### config.mk
export PLATFORM = ihp-sg13g2
export DESIGN_NAME = cdb_broadcaster
export DESIGN_NICKNAME = d
export VERILOG_FILES = /design/src/rtl/cdb_pkg.sv /design/src/rtl/cdb_broadcaster_rr_arbiter.sv /design/src/rtl/cdb_broadcaster.sv
export SDC_FILE = /design/constraint.sdc
export NUM_CORES = 1
export LEC_CHECK = 0
export ABC_CLOCK_PERIOD_IN_PS = 1830
export BUFFER_PORTS_ARGS = -buffer_cell sg13g2_buf_2
export CAP_MARGIN = 20
export CORE_MARGIN = 17
export CORE_UTILIZATION = 50
export CTS_BUF_LIST = sg13g2_buf_4
export DETAILED_ROUTE_END_ITERATION = 10
export PLACE_DENSITY = 0.75
export SYNTH_ARGS = -nofsm -noshare
export SYNTH_HDL_FRONTEND = slang
export SYNTH_SLANG_ARGS = --single-unit
### constraint.sdc
create_clock -name clock -period 1.83 [get_ports clock]
set_input_delay 0.0915 -clock clock [delete_from_list [all_inputs] [get_ports clock]]
set_output_delay 0.0915 -clock clock [all_outputs]
set_load 0.05 [all_outputs]
### src/rtl/cdb_pkg.sv
// Shared definitions for the common-data-bus transmit path: opcode encodings,
// register-index / opcode widths and the register-write opcode decode.
// Imported by cdb_broadcaster and rr_arbiter users.
package cdb_pkg;

  localparam int REG_W     = 3;  // architectural register index width
  localparam int OP_W      = 4;  // opcode = instruction bits [3:0]
  localparam int TAG_W_DEF = 3;  // default reservation-station tag width

  localparam logic [OP_W-1:0] OP_ADD = 4'b0000;
  localparam logic [OP_W-1:0] OP_SUB = 4'b0001;
  localparam logic [OP_W-1:0] OP_MUL = 4'b0100;
  localparam logic [OP_W-1:0] OP_DIV = 4'b0101;

  typedef logic [REG_W-1:0] reg_idx_t;
  typedef logic [OP_W-1:0]  opcode_t;

  // Per-result routing metadata held alongside the data in each slot.
  typedef struct packed {
    reg_idx_t dest;
    opcode_t  op;
  } cdb_meta_t;

  // Only the arithmetic ops write the register file; everything else just
  // wakes the waiting reservation stations through the tag.
  function automatic logic is_reg_write(input opcode_t op);
    return (op == OP_ADD) || (op == OP_SUB) || (op == OP_MUL) || (op == OP_DIV);
  endfunction

endpackage

### src/rtl/cdb_broadcaster_rr_arbiter.sv
// Round-robin arbiter: picks the first set request at or after ptr_i (mod N).
// Latency: purely combinational. Backpressure: none, caller owns the pointer.
// Ports: req_i request vector, ptr_i search start, grant_o one-hot winner,
//        vld_o any grant, idx_o winner index, ptr_nxt_o pointer after this cycle.
module rr_arbiter #(
  parameter int N     = 4,
  parameter int PTR_W = (N > 1) ? $clog2(N) : 1
) (
  input  logic [N-1:0]     req_i,
  input  logic [PTR_W-1:0] ptr_i,
  output logic [N-1:0]     grant_o,
  output logic             vld_o,
  output logic [PTR_W-1:0] idx_o,
  output logic [PTR_W-1:0] ptr_nxt_o
);

  logic [PTR_W:0]   sum;
  logic [PTR_W-1:0] pos;
  logic [PTR_W:0]   nxt;
  logic             found;

  always_comb begin
    grant_o = '0;
    idx_o   = '0;
    found   = 1'b0;
    sum     = '0;
    pos     = '0;
    for (int off = 0; off < N; off++) begin
      // One extra bit so ptr+off can be folded back below N without overflow.
      sum = {1'b0, ptr_i} + (PTR_W+1)'(off);
      if (sum >= (PTR_W+1)'(N)) sum = sum - (PTR_W+1)'(N);
      pos = sum[PTR_W-1:0];
      if (!found && req_i[pos]) begin
        found        = 1'b1;
        grant_o[pos] = 1'b1;
        idx_o        = pos;
      end
    end
    vld_o = found;
  end

  always_comb begin
    nxt = {1'b0, idx_o} + (PTR_W+1)'(1);
    if (nxt == (PTR_W+1)'(N)) nxt = '0;
    ptr_nxt_o = found ? nxt[PTR_W-1:0] : ptr_i;
  end

endmodule

### src/rtl/cdb_broadcaster.sv
// CDB transmit end: one-deep slot per FU, round-robin grant, registered beat.
// Latency: accept at edge k -> cdb_done after edge k+1 (uncontended).
// Backpressure: req_ready[i] low while slot i is full and not being granted.
// Ports: clock/reset (sync, active-high); req_* per-FU result inputs packed
//        FU i at [i*W +: W]; cdb_* broadcast beat; cdb_wen register-file write.
// Optional: CDB_STALL_COUNT_EN adds stall_cnt, saturating count of cycles in
//        which a held result waited without being granted.
module cdb_broadcaster
  import cdb_pkg::*;
#(
  parameter int N_FU   = 4,
  parameter int DATA_W = 16,
  parameter int TAG_W  = TAG_W_DEF,
  parameter int RTZ    = 1
) (
  input  logic                     clock,
  input  logic                     reset,
  input  logic [N_FU-1:0]          req_valid,
  output logic [N_FU-1:0]          req_ready,
  input  logic [N_FU*DATA_W-1:0]   req_data,
  input  logic [N_FU*TAG_W-1:0]    req_tag,
  input  logic [N_FU*REG_W-1:0]    req_dest,
  input  logic [N_FU*OP_W-1:0]     req_op,
  output logic                     cdb_done,
  output logic [DATA_W-1:0]        cdb_data,
  output logic [TAG_W-1:0]         cdb_tag,
  output logic [REG_W-1:0]         cdb_dest,
  output logic [OP_W-1:0]          cdb_op,
  output logic                     cdb_wen
`ifdef CDB_STALL_COUNT_EN
  ,
  output logic [15:0]              stall_cnt
`endif
);

  localparam int PTR_W = (N_FU > 1) ? $clog2(N_FU) : 1;

  logic [N_FU-1:0]   full_q, full_d;
  logic [PTR_W-1:0]  ptr_q, ptr_d;
  logic              idle_q, idle_d;
  logic [N_FU-1:0]   eligible, grant, accept;
  logic              win_vld;
  logic [PTR_W-1:0]  win_idx;

  logic [DATA_W-1:0] slot_data_q [N_FU];
  logic [TAG_W-1:0]  slot_tag_q  [N_FU];
  cdb_meta_t         slot_meta_q [N_FU];

  logic              done_q;
  logic [DATA_W-1:0] data_q;
  logic [TAG_W-1:0]  tag_q;
  cdb_meta_t         meta_q;

  // The idle cycle after each beat blocks every slot, which is what gives
  // edge-triggered consumers a low phase on cdb_done.
  assign eligible = full_q & {N_FU{~idle_q}};

  rr_arbiter #(.N(N_FU), .PTR_W(PTR_W)) u_arb (
    .req_i     (eligible),
    .ptr_i     (ptr_q),
    .grant_o   (grant),
    .vld_o     (win_vld),
    .idx_o     (win_idx),
    .ptr_nxt_o (ptr_d)
  );

  // A slot being drained this cycle can take a new result on the same edge.
  assign req_ready = {N_FU{~reset}} & (~full_q | grant);
  assign accept    = req_valid & req_ready;
  assign full_d    = accept | (full_q & ~grant);
  assign idle_d    = (RTZ != 0) ? win_vld : 1'b0;

  always_ff @(posedge clock) begin
    if (reset) begin
      full_q <= '0;
      ptr_q  <= '0;
      idle_q <= 1'b0;
      done_q <= 1'b0;
      data_q <= '0;
      tag_q  <= '0;
      meta_q <= '0;
    end else begin
      full_q <= full_d;
      ptr_q  <= ptr_d;
      idle_q <= idle_d;
      done_q <= win_vld;
      if (win_vld) begin
        data_q <= slot_data_q[win_idx];
        tag_q  <= slot_tag_q[win_idx];
        meta_q <= slot_meta_q[win_idx];
      end
    end
  end

  // Slot payloads need no reset: full_q alone says whether they are live.
  always_ff @(posedge clock) begin
    for (int i = 0; i < N_FU; i++) begin
      if (accept[i]) begin
        slot_data_q[i] <= req_data[i*DATA_W +: DATA_W];
        slot_tag_q[i]  <= req_tag[i*TAG_W +: TAG_W];
        slot_meta_q[i] <= '{dest: req_dest[i*REG_W +: REG_W],
                            op:   req_op[i*OP_W +: OP_W]};
      end
    end
  end

  assign cdb_done = done_q;
  assign cdb_data = data_q;
  assign cdb_tag  = tag_q;
  assign cdb_dest = meta_q.dest;
  assign cdb_op   = meta_q.op;
  // Register 0 is never written; non-arithmetic ops only wake the RS.
  assign cdb_wen  = done_q && (meta_q.dest != '0) && is_reg_write(meta_q.op);

`ifdef CDB_STALL_COUNT_EN
  logic [15:0] stall_q, stall_d;

  always_comb begin
    stall_d = stall_q;
    if (|(full_q & ~grant) && (stall_q != 16'hFFFF)) stall_d = stall_q + 16'd1;
  end

  always_ff @(posedge clock) begin
    if (reset) stall_q <= '0;
    else       stall_q <= stall_d;
  end

  assign stall_cnt = stall_q;
`endif

endmodule

**Word level (Yosys, flattened, before mapping)**

Memory sizes are Yosys's and may differ from the RTL's. A register that Yosys moved wholly into a read port is not among the register bits.
Cells that the tools add are included.
Widths: inputs -> output; s select.

- Output and inout bits: 32
- Word-level logic and storage cells: 101
- Register bits after elaboration: 7
- Bits in writable memories: 104
- Memories: 3
- Bits of input ports: 110

- Reductions and logical operators: 17
- $add $sub $neg: 8
- Equality and inequality tests: 4
- Magnitude comparators: 12
- Bitwise logic cells: 13
- Multiplexer cells: 41

Memory list:

| name | words | width | rd ports | clocked after memory_dff | wr ports | line | text |
|---|---|---|---|---|---|---|---|
| slot_data_q | 4 | 16 | 1 | 1 | 4 | cdb_broadcaster.sv:45 | `logic [DATA_W-1:0] slot_data_q [N_FU];` |
| slot_meta_q | 4 | 7 | 1 | 1 | 4 | cdb_broadcaster.sv:47 | `cdb_meta_t slot_meta_q [N_FU];` |
| slot_tag_q | 4 | 3 | 1 | 1 | 4 | cdb_broadcaster.sv:46 | `logic [TAG_W-1:0] slot_tag_q [N_FU];` |

Operators with widths:

| cell | count |
|---|---|
| $mux 1 | 20 |
| $or 4x4->4 | 5 |
| $mux 2 | 9 |
| $and 4x4->4 | 4 |
| $mux 4 | 4 |
| $lt 2x3->1 const B | 4 |
| $ge 3x3->1 const B | 3 |
| $logic_and 1x1->1 | 9 |
| $bmux 1 s2 | 4 |
| $demux 1 s2 | 4 |
| $eq 4x3->1 const B | 2 |
| $ge 2x1->1 const B | 4 |
| $not 4->4 | 2 |
| $sub 2x1->2 const B | 4 |
| $add 2x1->3 const B | 2 |
| $add 2x2->3 const B | 2 |
| $eq 4x1->1 const B | 1 |
| $logic_not 4->1 | 1 |
| $eq 3x3->1 const B | 1 |
| $ge 2x3->1 const B | 1 |
| $logic_not 1->1 | 3 |
| $logic_or 1x1->1 | 3 |
| $reduce_bool 3->1 | 1 |
| $not 1->1 | 2 |

**Logic depth before layout (Yosys ltp)**

Gate-level depths: netlist of run 1.

- Depth in word-level cells: 19
- Depth in mapped cells: 11
- Gate-level depth less buffers: 7

**Cells and area by module**

Synthesis of run 1 repeated with hierarchy kept, for this count alone.

- Cell total of the unflattened synthesis: 447
- Area, all modules: 11708.3 um2

Modules (own cells, without submodules):

| module | cells an instance | seq. area each (um2) | times used | area an instance (um2) |
|---|---|---|---|---|
| cdb_broadcaster | 408 | 6711.5 | 1 | 11356.3 |
| rr_arbiter | 39 | 0.0 | 1 | 352.0 |

**Least setup slack after synthesis of run 1**

Ideal clock, no wire load.

- Path kind: register to register
- From: register cdb_done (netlist name)
- To: memory slot_data_q[1][10]
- Cell stages (with the launch flop): 11
- Library setup time: 0.118 ns
- Path buffers: 3
- Setup slack: 0.101 ns
- Required time: 1.712 ns
- Data arrival time: 1.611 ns
- Period minus slack after synthesis: 1.729 ns
- Cell sequence: dfrbpq_1 -> buf_4 -> nor2b_2 -> and2_1 -> a221oi_1 -> and2_1 -> nor2_1 -> nand2_1 -> buf_4 -> buf_4 -> mux2_1

RTL lines:

| what | line |
|---|---|
| end: declaration | cdb_broadcaster.sv:45 |

**Worst setup path in the final report of run 1**

- From: register ptr_q[0]
- To: register cdb_op[2] (netlist name)

- Cells in the longest elaborated chain, start to end: 14
- Elaborated cells on any way between the ends: 37
- Classes of those cells: add/sub: 7; order compare: 4; mux: 20; reduce/logical: 6

Ends and longest elaborated chain:

| what | line | text |
|---|---|---|
| start: declaration | cdb_broadcaster.sv:39 | `logic [PTR_W-1:0] ptr_q, ptr_d;` |
| start signal: assignment | cdb_broadcaster.sv:84 | `ptr_q <= ptr_d;` |
| parallel branches: the longest is 14 deep, another holds $add 2x1->3 | - |  |

Parallel ways; which one is timed is not known. The select of a mux whose other input is x is not followed.
A chain may end at the register's enable or synchronous reset.

==> impl_metrics.ini, run 1 <==
[pwr]
max-vdd-ir-drop_mv = 13.3
leakagePower_nw = 550
power_density_nw_per_um2 = 599
p_total_mw = 9.94

[finish]
post-route-util_pct = 71.7
multi_input_area_sq_um = 4450
seq_area_sq_um = 6720
fillers = 971
most-common-layout-cells = 158 x mux2_1, 157 x buf_2, 137 x tiehi
drive_gt1_share_pct = 22.3
fin_area_sq_um = 16600
final_common_cell = mux2_1
antennaDiodeCount = 0
layout-area-overhead-vs-synth_pct = 40.5
fin_nets = 1087

[placed_design]
port_buffers = 141
gp_congestion = 0.552
dp_hpwl_microns = 19200
dpl_cell_area_sq_um = 13900

[timing]
finClkSkew_ns = 0.0133
fin_hold_ws_ns = 0.253
fmax_mhz = 562
finalSetupViolations = 0
drv_fanout = 1
final-max-slew-violation-count = 0
period_needed_ns = 1.78
fin_crit_sh_pct = 97.2
rsz0062_at_grt = yes
relSlewSlack_pct = 88.2
finalHoldViolations = 0
worst_slew_pin_slew_ns = 0.295

[global_route]
grt_first_pass_wirelength_microns = 41300
grt_use_total_pct = 10.3
grt_pass1_vias = 5737
grt_max_degree = 17
antenna_found_initial = 0
grt_overflow = 0

[detailed_routing]
route.detailed.drc = 0
wl_metal2_microns = 14800
drt_first_iter_violations = 283
routed_wl_microns = 26900
metal4WireLength_microns = 1270
drtPass1Iterations = 4
detail-route-antenna-nets = 0
vias = 5352
vias_per_cell = 5.44
wl_metal3_microns = 10700
avgRoutedWirePerCell_microns = 27.3

[yosys]
ys_seq_area_share_pct = 56.8
ys_seq_elements = 137
netlist_instances = 514
syn_area_per_cell_sq_um = 23.0
yosys_warnings = 1
synthesis.area_sq_um = 11800
synth.distinct_cells = 33

[setup_path]
slowest_delay_ns = 0.29
reg2reg_from = ptr_q[0]
crit_chain = nor2b_1 > and3_1 > a22oi_1 > nand3_1 > buf_2 > buf_1 > mux2_1 > a22oi_1 > nand2_1
endpoint_kind = register
crit_top_cell = a22oi_1
startpoint = ptr_q[0]
required_ns = 2.10
start_kind = register
critPathMaxFanout = 7
critPathSlowestCell = nor2b_1
arrival_ns = 2.04
critPathKind = register to register

[floorplan]
die_h_microns = 188
n_tap_cell = 0
core_area_sq_um = 23200
rows = 40
ioPinCount = 142
dieArea_sq_um = 35200
die_x_microns = 188
initial_core_util_pct = 51.0

[run_status]
status = finished, violations left
failed_checks = fanout limit

[clock_network]
clk_latency_ns = 0.39
cts_buffers = 49
clkTransAtPathRegs_ns = 0.04
cts_tree = done
cts_htree_levels = 5
cts_sinks = 137
root_buffer = buf_4
cts_buffer_depth = 3

[worst_hold_path]
worstHoldStart = req_data[31]
hold_path_class = input port to register

[flow_run]
max_cap_viol_count = 0
==> synthesized netlist by cell type, drive strengths merged <==
cell type  number  area, sq um
a21o            4         50.8
a21oi           9         81.6
a221oi          2         29.0
a22oi          32          347
and2            6         54.4
and3            3         38.1
buf            37          591
dfrbpq        137         6710
inv            10         54.4
mux2          158         2870
nand2          61          443
nand2b          3         32.7
nand3           1         9.07
nand3b          4         50.8
nand4           1         10.9
nor2           13         94.3
nor2b           6         58.1
nor3            8         79.8
nor4            4         54.4
o21ai          10         90.7
or2             1         9.07
or3             1         12.7
or4             1         14.5
tiehi           1         7.26
xor2            1         14.5
==> critical path, delay by kind of cell, from the launching register on <==
family | cells | cell delay, ns
compound gates | 2 | 0.17
simple gates | 4 | 0.64
flops | 1 | 0.26
mux | 1 | 0.21
buf+inv | 2 | 0.38
==> state kept, by name, summed over array words and instances (netlist names) <==
| signal | cells |
|---|---|
| slot_data_q | 64 |
| slot_meta_q | 28 |
| cdb_data | 16 |
| slot_tag_q | 12 |
| cdb_op | 4 |
| full_q | 4 |
| cdb_dest | 3 |
| cdb_tag | 3 |
| ptr_q | 2 |
| cdb_done | 1 |
==> final cells by class <==
class	count	area share, %
clock inverter	9	0.295
tie	137	5.99
sequential	137	40.5
inverter	10	0.328
multi-input combinational	329	26.9
timing repair buffer	313	21.8
clock buffer	49	4.29
==> report_power, final <==
part	internal, mW	switching (mW)
logic	1.32	1.28
registers	5.17	0.356
clock network	0.990	0.812
==> final timing paths <==
path                        end  slack [ns]  cells after the start
min          slot_data_q[1][15]        0.25                      3
max reg2reg           cdb_op[2]        0.05                      9
max                   cdb_op[2]        0.05                      9
min reg2reg   slot_data_q[1][0]        0.32                      1
==> per-layer routing <==
layer | track usage (%) | part of all wire [%]
Metal5 | 0 | 0.089
Metal4 | 0.719 | 4.7
Metal3 | 14.5 | 40
Metal2 | 27.5 | 55
==> through the flow <==
stage               setup WS, ns  TNS (ns)  std cells
global placement           0.147         0        809
detailed placement         0.105         0        809
finish                    0.0521         0        984
CTS                      0.00741         0        977
floorplan                  0.101         0        650
global route             -0.0772    -0.463        984
==> cells by family after synthesis <==
family,share of synthesized area [%]
other,0.0615
AND/OR/NAND/NOR,8.14
buffers and inverters,5.47
XOR/XNOR,0.123
multiplexers,24.3
AO/OA/AOI/OAI,5.08
flip-flops,56.8
==> repair_timing <==
action / CTS / global route
setup endpoints to repair: 0 / 62
setup buffers: 0 / 7
endpoints found under the hold margin: 109 / 0
resized for setup: 0 / 13
hold buffers: 110 / 0
(Power assumes the default switching activity.)
==> run 2, diff against run 1 <==
Settings changed: CELL_PAD_IN_SITES_DETAIL_PLACEMENT set to 2, CELL_PAD_IN_SITES_GLOBAL_PLACEMENT set to 2, CORE_UTILIZATION 50 to 40, PLACE_DENSITY 0.75 to not set, PLACE_DENSITY_LB_ADDON set to 0.1.
==> run 2 against run 1 <==
Against the previous run:
- the flow still finishes with violations (fanout limit)
- critical path depth grew 2
- cell area grew 1.0%
- worst setup slack gained 0.036 ns
==> impl_metrics.ini, run 2 (synthesized netlist as in run 1, its figures left out) <==
[run_status]
status = finished, violations left
failed_checks = fanout limit

[timing]
final-max-slew-violation-count = 0
fin_crit_sh_pct = 95.2
fin_hold_ws_ns = 0.196
drv_fanout = 1
finClkSkew_ns = 0.0165
relSlewSlack_pct = 89.3
finalHoldViolations = 0
period_needed_ns = 1.74
finalSetupViolations = 0
worst_slew_pin_slew_ns = 0.269
fmax_mhz = 574

[setup_path]
start_kind = register
reg2reg_from = full_q[1]
slowest_delay_ns = 0.22
endpoint_kind = register
r2r_end = slot_meta_q[2][0]
startpoint = full_q[1]
r2r_cells = 11
reg2reg_slack_ns = 0.09
critPathSlowestCell = dfrbpq_2
crit_buf_inv = 5
critPathMaxFanout = 8
crit_chain = buf_4 > inv_1 > nor4_2 > a21o_1 > a22oi_1 > a22oi_1 > buf_1 > nand3b_1 > buf_4 > buf_2 > mux2_1
required_ns = 2.10
arrival_ns = 2.01
cp_top_family = buffers and inverters
critPathKind = register to register

[finish]
fillers = 1605
fin_nets = 1099
layout-area-overhead-vs-synth_pct = 42.0
drive_gt1_share_pct = 24.1
final_common_cell = buf_2
largest_register = slot_data_q
largest_reg_flops = 64
fin_cells = 996
antennaDiodeCount = 0
most-common-layout-cells = 163 x buf_2, 158 x mux2_1, 137 x tiehi

[global_route]
grt_overflow = 0
grt_first_pass_wirelength_microns = 48300
grt_use_total_pct = 10.3
antenna_found_initial = 0
grt_pass1_vias = 6130
grt_max_degree = 17

[floorplan]
initial_core_util_pct = 41.4
n_tap_cell = 0
die_h_microns = 206
rows = 44
core_area_sq_um = 28500
dieArea_sq_um = 42400
die_x_microns = 206
ioPinCount = 142

[detailed_routing]
avgRoutedWirePerCell_microns = 33.0
route.detailed.drc = 0
drtPass1Iterations = 4
detail-route-antenna-nets = 0
drt_first_iter_violations = 276
vias = 5402
routed_wl_microns = 32900
vias_per_cell = 5.42

[clock_network]
cts_htree_levels = 5
cts_sinks = 137
cts_buffers = 49
root_buffer = buf_4
cts_tree = done
clkTransAtPathRegs_ns = 0.04
cts_buffer_depth = 3
clk_latency_ns = 0.39

[worst_hold_path]
min_to = slot_data_q[0][12]
hold_path_class = input port to register
hold_depth = 4
worstHoldStart = req_valid[0]

[pwr]
switching_power_mw = 2.57
seqPwrFrac_pct = 54.7
clkPwrFrac_pct = 17.9
p_total_mw = 10.1
p_comb_share_pct = 27.3
leakagePower_nw = 851
internal-power_mw = 7.54
power_density_nw_per_um2 = 603
max-vdd-ir-drop_mv = 9.74
swShare_pct = 25.5

[placed_design]
port_buffers = 141
gp_congestion = 0.524
placed_cells = 817
dp_hpwl_microns = 22200

[flow_run]
max_cap_viol_count = 0
run 2: changes by cell type in the layout (fill, tap and decap cells not counted), moves of 3 or more:
cell,delta
buf_2,+6
nor2b_1,-3
buf_4,+6
nor2b_2,+3
run 2: worst min-delay path: cells and delay by family:
family / cells / cell delay, ns
buffers and inverters: 2 / 0.22
multiplexers: 1 / 0.14
AND/OR/NAND/NOR: 1 / 0.09
run 2: worst max path at each step:
| stage | endpoint | cells after the start |
|---|---|---|
| 3_3_place_gp | cdb_data[11] | 8 |
| 2_1_floorplan | slot_data_q[1][10] | 10 |
| 4_1_cts | req_ready[2] | 8 |
| 5_1_grt | cdb_dest[0] | 9 |
| 6_report | slot_meta_q[2][0] | 11 |
| 3_5_place_dp | cdb_data[8] | 9 |
run 2: routing by layer:
metal / GRT usage, % / routed length [microns] / up-vias / share of wire [%]
Metal4: 0 / 749 / 2 / 2.3
Metal5: 0 / 3 / - / 0.0091
Metal2: 28.5 / 19600 / 2553 / 60
Metal3: 14.5 / 12500 / 89 / 38
Metal1: - / - / 2758 / -
run 2: layout make-up:
| class | instances | area, sq um | share of cell area [%] |
|---|---|---|---|
| Clock buffer | 49 | 711 | 4.24 |
| Clock inverter | 9 | 49.0 | 0.292 |
| Sequential cell | 137 | 6720 | 40.1 |
| Multi-Input combinational cell | 329 | 4480 | 26.7 |
| Inverter | 10 | 56.2 | 0.336 |
| Tie cell | 137 | 994 | 5.93 |
| Timing Repair Buffer | 325 | 3760 | 22.4 |
run 2: metrics by stage:
step | TNS, ns | instance area, sq um | utilization, % | setup WS (ns)
finish | 0 | 16800 | 58.8 | 0.0880
global route | -0.924 | 16800 | 58.8 | -0.0456
CTS | 0 | 16600 | 58.2 | 0.00286
detailed placement | -2.23 | 14000 | 49.1 | -0.142
global placement | -0.170 | 14000 | 49.1 | -0.0281
floorplan | 0 | 12800 | - | 0.101
run 2: timing repair:
| action | in CTS | in global routing |
|---|---|---|
| setup buffers | 2 | 10 |
| hold buffers | 109 | 0 |
| cloned | 0 | 0 |
| pin swaps | 3 | 7 |
| endpoints found under the setup margin | 25 | 106 |
| endpoints found under the hold margin | 110 | 0 |
| resized for setup | 9 | 25 |
run 2: power by group through the flow:
stage	logic, mW	registers, mW	clock network, mW
finish	2.76	5.54	1.81
global route	2.96	5.60	1.98
global placement	2.42	5.54	0
floorplan	1.56	5.77	0
CTS	2.66	5.53	1.82
detailed placement	2.48	5.57	0
==> run 3, diff against run 2 <==
Settings changed: ABC_AREA set to 1, CORE_MARGIN 17 to 24, CORE_UTILIZATION 40 to 38.
==> run 3 against run 2 <==
Against the previous run:
- the flow finishes with violations (fanout limit, setup timing)
- sequential share of layout area is 6.8 points lower
- final cell count is 40% higher
- clock skew is 0.0034 ns higher
- largest power group is now combinational cells
- highest routed layer unchanged
==> impl_metrics.ini, run 3 <==
[setup_path]
reg2reg_from = ptr_q[0]
critPathSlowestCell = dfrbpq_2
endpoint_kind = output port
crit_chain = buf_8 > xnor2_1 > nand3_1 > nand2_2 > nand3_1 > nor2_2 > nand2_2 > nand3_1 > buf_4 > buf_16 > buf_16 > and2_1 > buf_8
critPathKind = register to output port
r2r_cells = 17
start_kind = register
required_ns = 1.74
critPathMaxFanout = 6
reg2reg_slack_ns = -0.21
slowest_delay_ns = 0.22
crit_top_cell = nand3_1
arrival_ns = 2.01
r2r_end = cdb_data[6]

[floorplan]
die_x_microns = 237
initial_core_util_pct = 38.9
dieArea_sq_um = 56200
ioPinCount = 142
rows = 49
n_tap_cell = 0
core_area_sq_um = 34900
die_h_microns = 237

[run_status]
failed_checks = fanout limit, setup timing
status = finished, violations left

[clock_network]
cts_buffers = 49
cts_tree = done
cts_htree_levels = 5
clk_latency_ns = 0.41
cts_sinks = 137
cts_buffer_depth = 3
clkTransAtPathRegs_ns = 0.04
root_buffer = buf_4

[placed_design]
port_buffers = 141
gp_congestion = 0.509
dp_hpwl_microns = 27900
dp_slack_ns = -0.0688

[finish]
fillers = 2099
antennaDiodeCount = 0
final_common_cell = buf_2
largest_reg_flops = 64
layout-area-overhead-vs-synth_pct = 48.8
multi_input_area_sq_um = 5400
post-route-util_pct = 57.8
most-common-layout-cells = 165 x buf_2, 141 x nand2_2, 137 x tiehi
drive_gt1_share_pct = 34.3
largest_register = slot_data_q
seq_area_sq_um = 6720
fin_nets = 1499

[global_route]
grt_pass1_vias = 8037
antenna_found_initial = 0
grt_overflow = 0
grt_use_total_pct = 9.53
grt_first_pass_wirelength_microns = 60000
grt_max_degree = 17

[detailed_routing]
vias_per_cell = 5.57
drt_first_iter_violations = 388
avgRoutedWirePerCell_microns = 33.6
vias = 7777
route.detailed.drc = 0
routed_wl_microns = 46900
drtPass1Iterations = 6
detail-route-antenna-nets = 0

[timing]
finClkSkew_ns = 0.0199
fmax_mhz = 476
fin_crit_sh_pct = 115
finalSetupViolations = 135
fin_ws_ns = -0.273
finalHoldViolations = 0
drv_fanout = 1
rsz0062_at_grt = yes
relSlewSlack_pct = 90.5
period_needed_ns = 2.10
worst_slew_pin_slew_ns = 0.238
final-max-slew-violation-count = 0

[worst_hold_path]
hold_depth = 5
min_to = slot_data_q[0][4]
worstHoldStart = req_valid[0]
hold_path_class = input port to register

[yosys]
netlist_top_cells_count = 149 x nand2_1, 137 x dfrbpq_1, 119 x nand3_1
synth_top_area_cell = dfrbpq_1
yosys-top-cells-area = dfrbpq_1 49%, nand2_1 8.0%, nand3_1 7.9%, nand2_2 7.7%, o21ai_1 7.1%
netlist_instances = 850
synth.distinct_cells = 30
ys_seq_area_share_pct = 49.4
syn_area_per_cell_sq_um = 16.0
synthesis.area_sq_um = 13600
synth_top_area_share_pct = 49.4
synth_flop_cell = dfrbpq_1
ys_seq_elements = 137
yosysMostFrequentCell = nand2_1
yosys_warnings = 1

[pwr]
max-vdd-ir-drop_mv = 17.7
leakagePower_nw = 1070
power_density_nw_per_um2 = 705

[flow_run]
max_cap_viol_count = 0
[run 3: cell types whose count changed after synthesis, sizes merged, moves of 5 or more]
cell	previous run	this run
nor3	8	3
mux2	158	0
o21ai	10	107
nand2	61	245
a22oi	32	1
nor2b	6	1
nand4	1	27
buf	37	65
nand3	1	119
inv	10	87
a21oi	9	34
[run 3: worst max path at each step]
stage,from,endpoint,slack [ns],cells past startpoint
after detailed placement,ptr_q[0],slot_data_q[2][3],-0.07,15
after floorplan,cdb_done,slot_meta_q[3][0],0.11,16
final,ptr_q[0],req_ready[2],-0.27,13
after global placement,ptr_q[0],slot_tag_q[3][0],-0.01,15
after global routing,ptr_q[0],req_ready[2],-0.36,14
after CTS,ptr_q[0],req_ready[2],-0.06,15
[run 3: area by class of cell]
type                    instances  share of cell area, %
multi-input cells             560                   26.7
repair buffers                417                   28.9
inverters                      87                   2.48
flip-flops and latches        137                   33.2
tie cells                     137                   4.92
clock buffers                  49                   3.52
clock inverters                 9                  0.242
[run 3: report_power, final]
part	switching (mW)	total (mW)	internal (mW)
sequential	0.459	5.65	5.19
clock	0.921	1.91	0.993
combinational	3.89	6.69	2.80
total	5.27	14.2	8.98
[run 3: what timing repair did]
| action | CTS | global route |
|---|---|---|
| gates cloned | 0 | 0 |
| setup buffers | 16 | 49 |
| endpoints found under the setup margin | 70 | 136 |
| hold buffers | 109 | 0 |
| endpoints found under the hold margin | 110 | 0 |
| resized for setup | 28 | 195 |
| pin swaps | 9 | 54 |
[run 3: per-stage QoR]
step / area (sq um) / cells / TNS (ns) / total power [mW] / hold WS (ns)
6_report: 20200 / 1396 / -13.64 / 14.2 / 0.0951
5_1_grt: 20200 / 1396 / -25.71 / 14.9 / 0.0862
4_1_cts: 18500 / 1354 / -0.0887 / 12.7 / 0.0403
3_5_place_dp: 15600 / 1172 / -1.49 / 10.5 / 0.270
3_3_place_gp: 15600 / 1172 / -0.0260 / 10.4 / 0.268
2_1_floorplan: 14600 / 986 / 0 / 9.48 / 0.186
[run 3: routing by layer]
| layer | vias up | wire length (microns) | global-route usage (%) |
|---|---|---|---|
| Metal2 | 3754 | 28100 | 26.6 |
| Metal3 | 183 | 16900 | 12.8 |
| Metal5 | - | 20 | 0 |
| Metal1 | 3836 | - | - |
| Metal4 | 4 | 1830 | 0.321 |
[run 3: cells by family after synthesis]
| logic type | synth area share, % |
|---|---|
| compound gates | 10.5 |
| xor+xnor | 0.107 |
| buf+inv | 12.4 |
| flops | 49.4 |
| other cells | 0.0534 |
| simple gates | 27.5 |
[run 3: critical path, delay by kind of cell, from the launching register on]
kind          cells  cell delay [ns]
xor+xnor          1             0.15
flops             1             0.22
simple gates      7             0.81
buf+inv           5             0.44
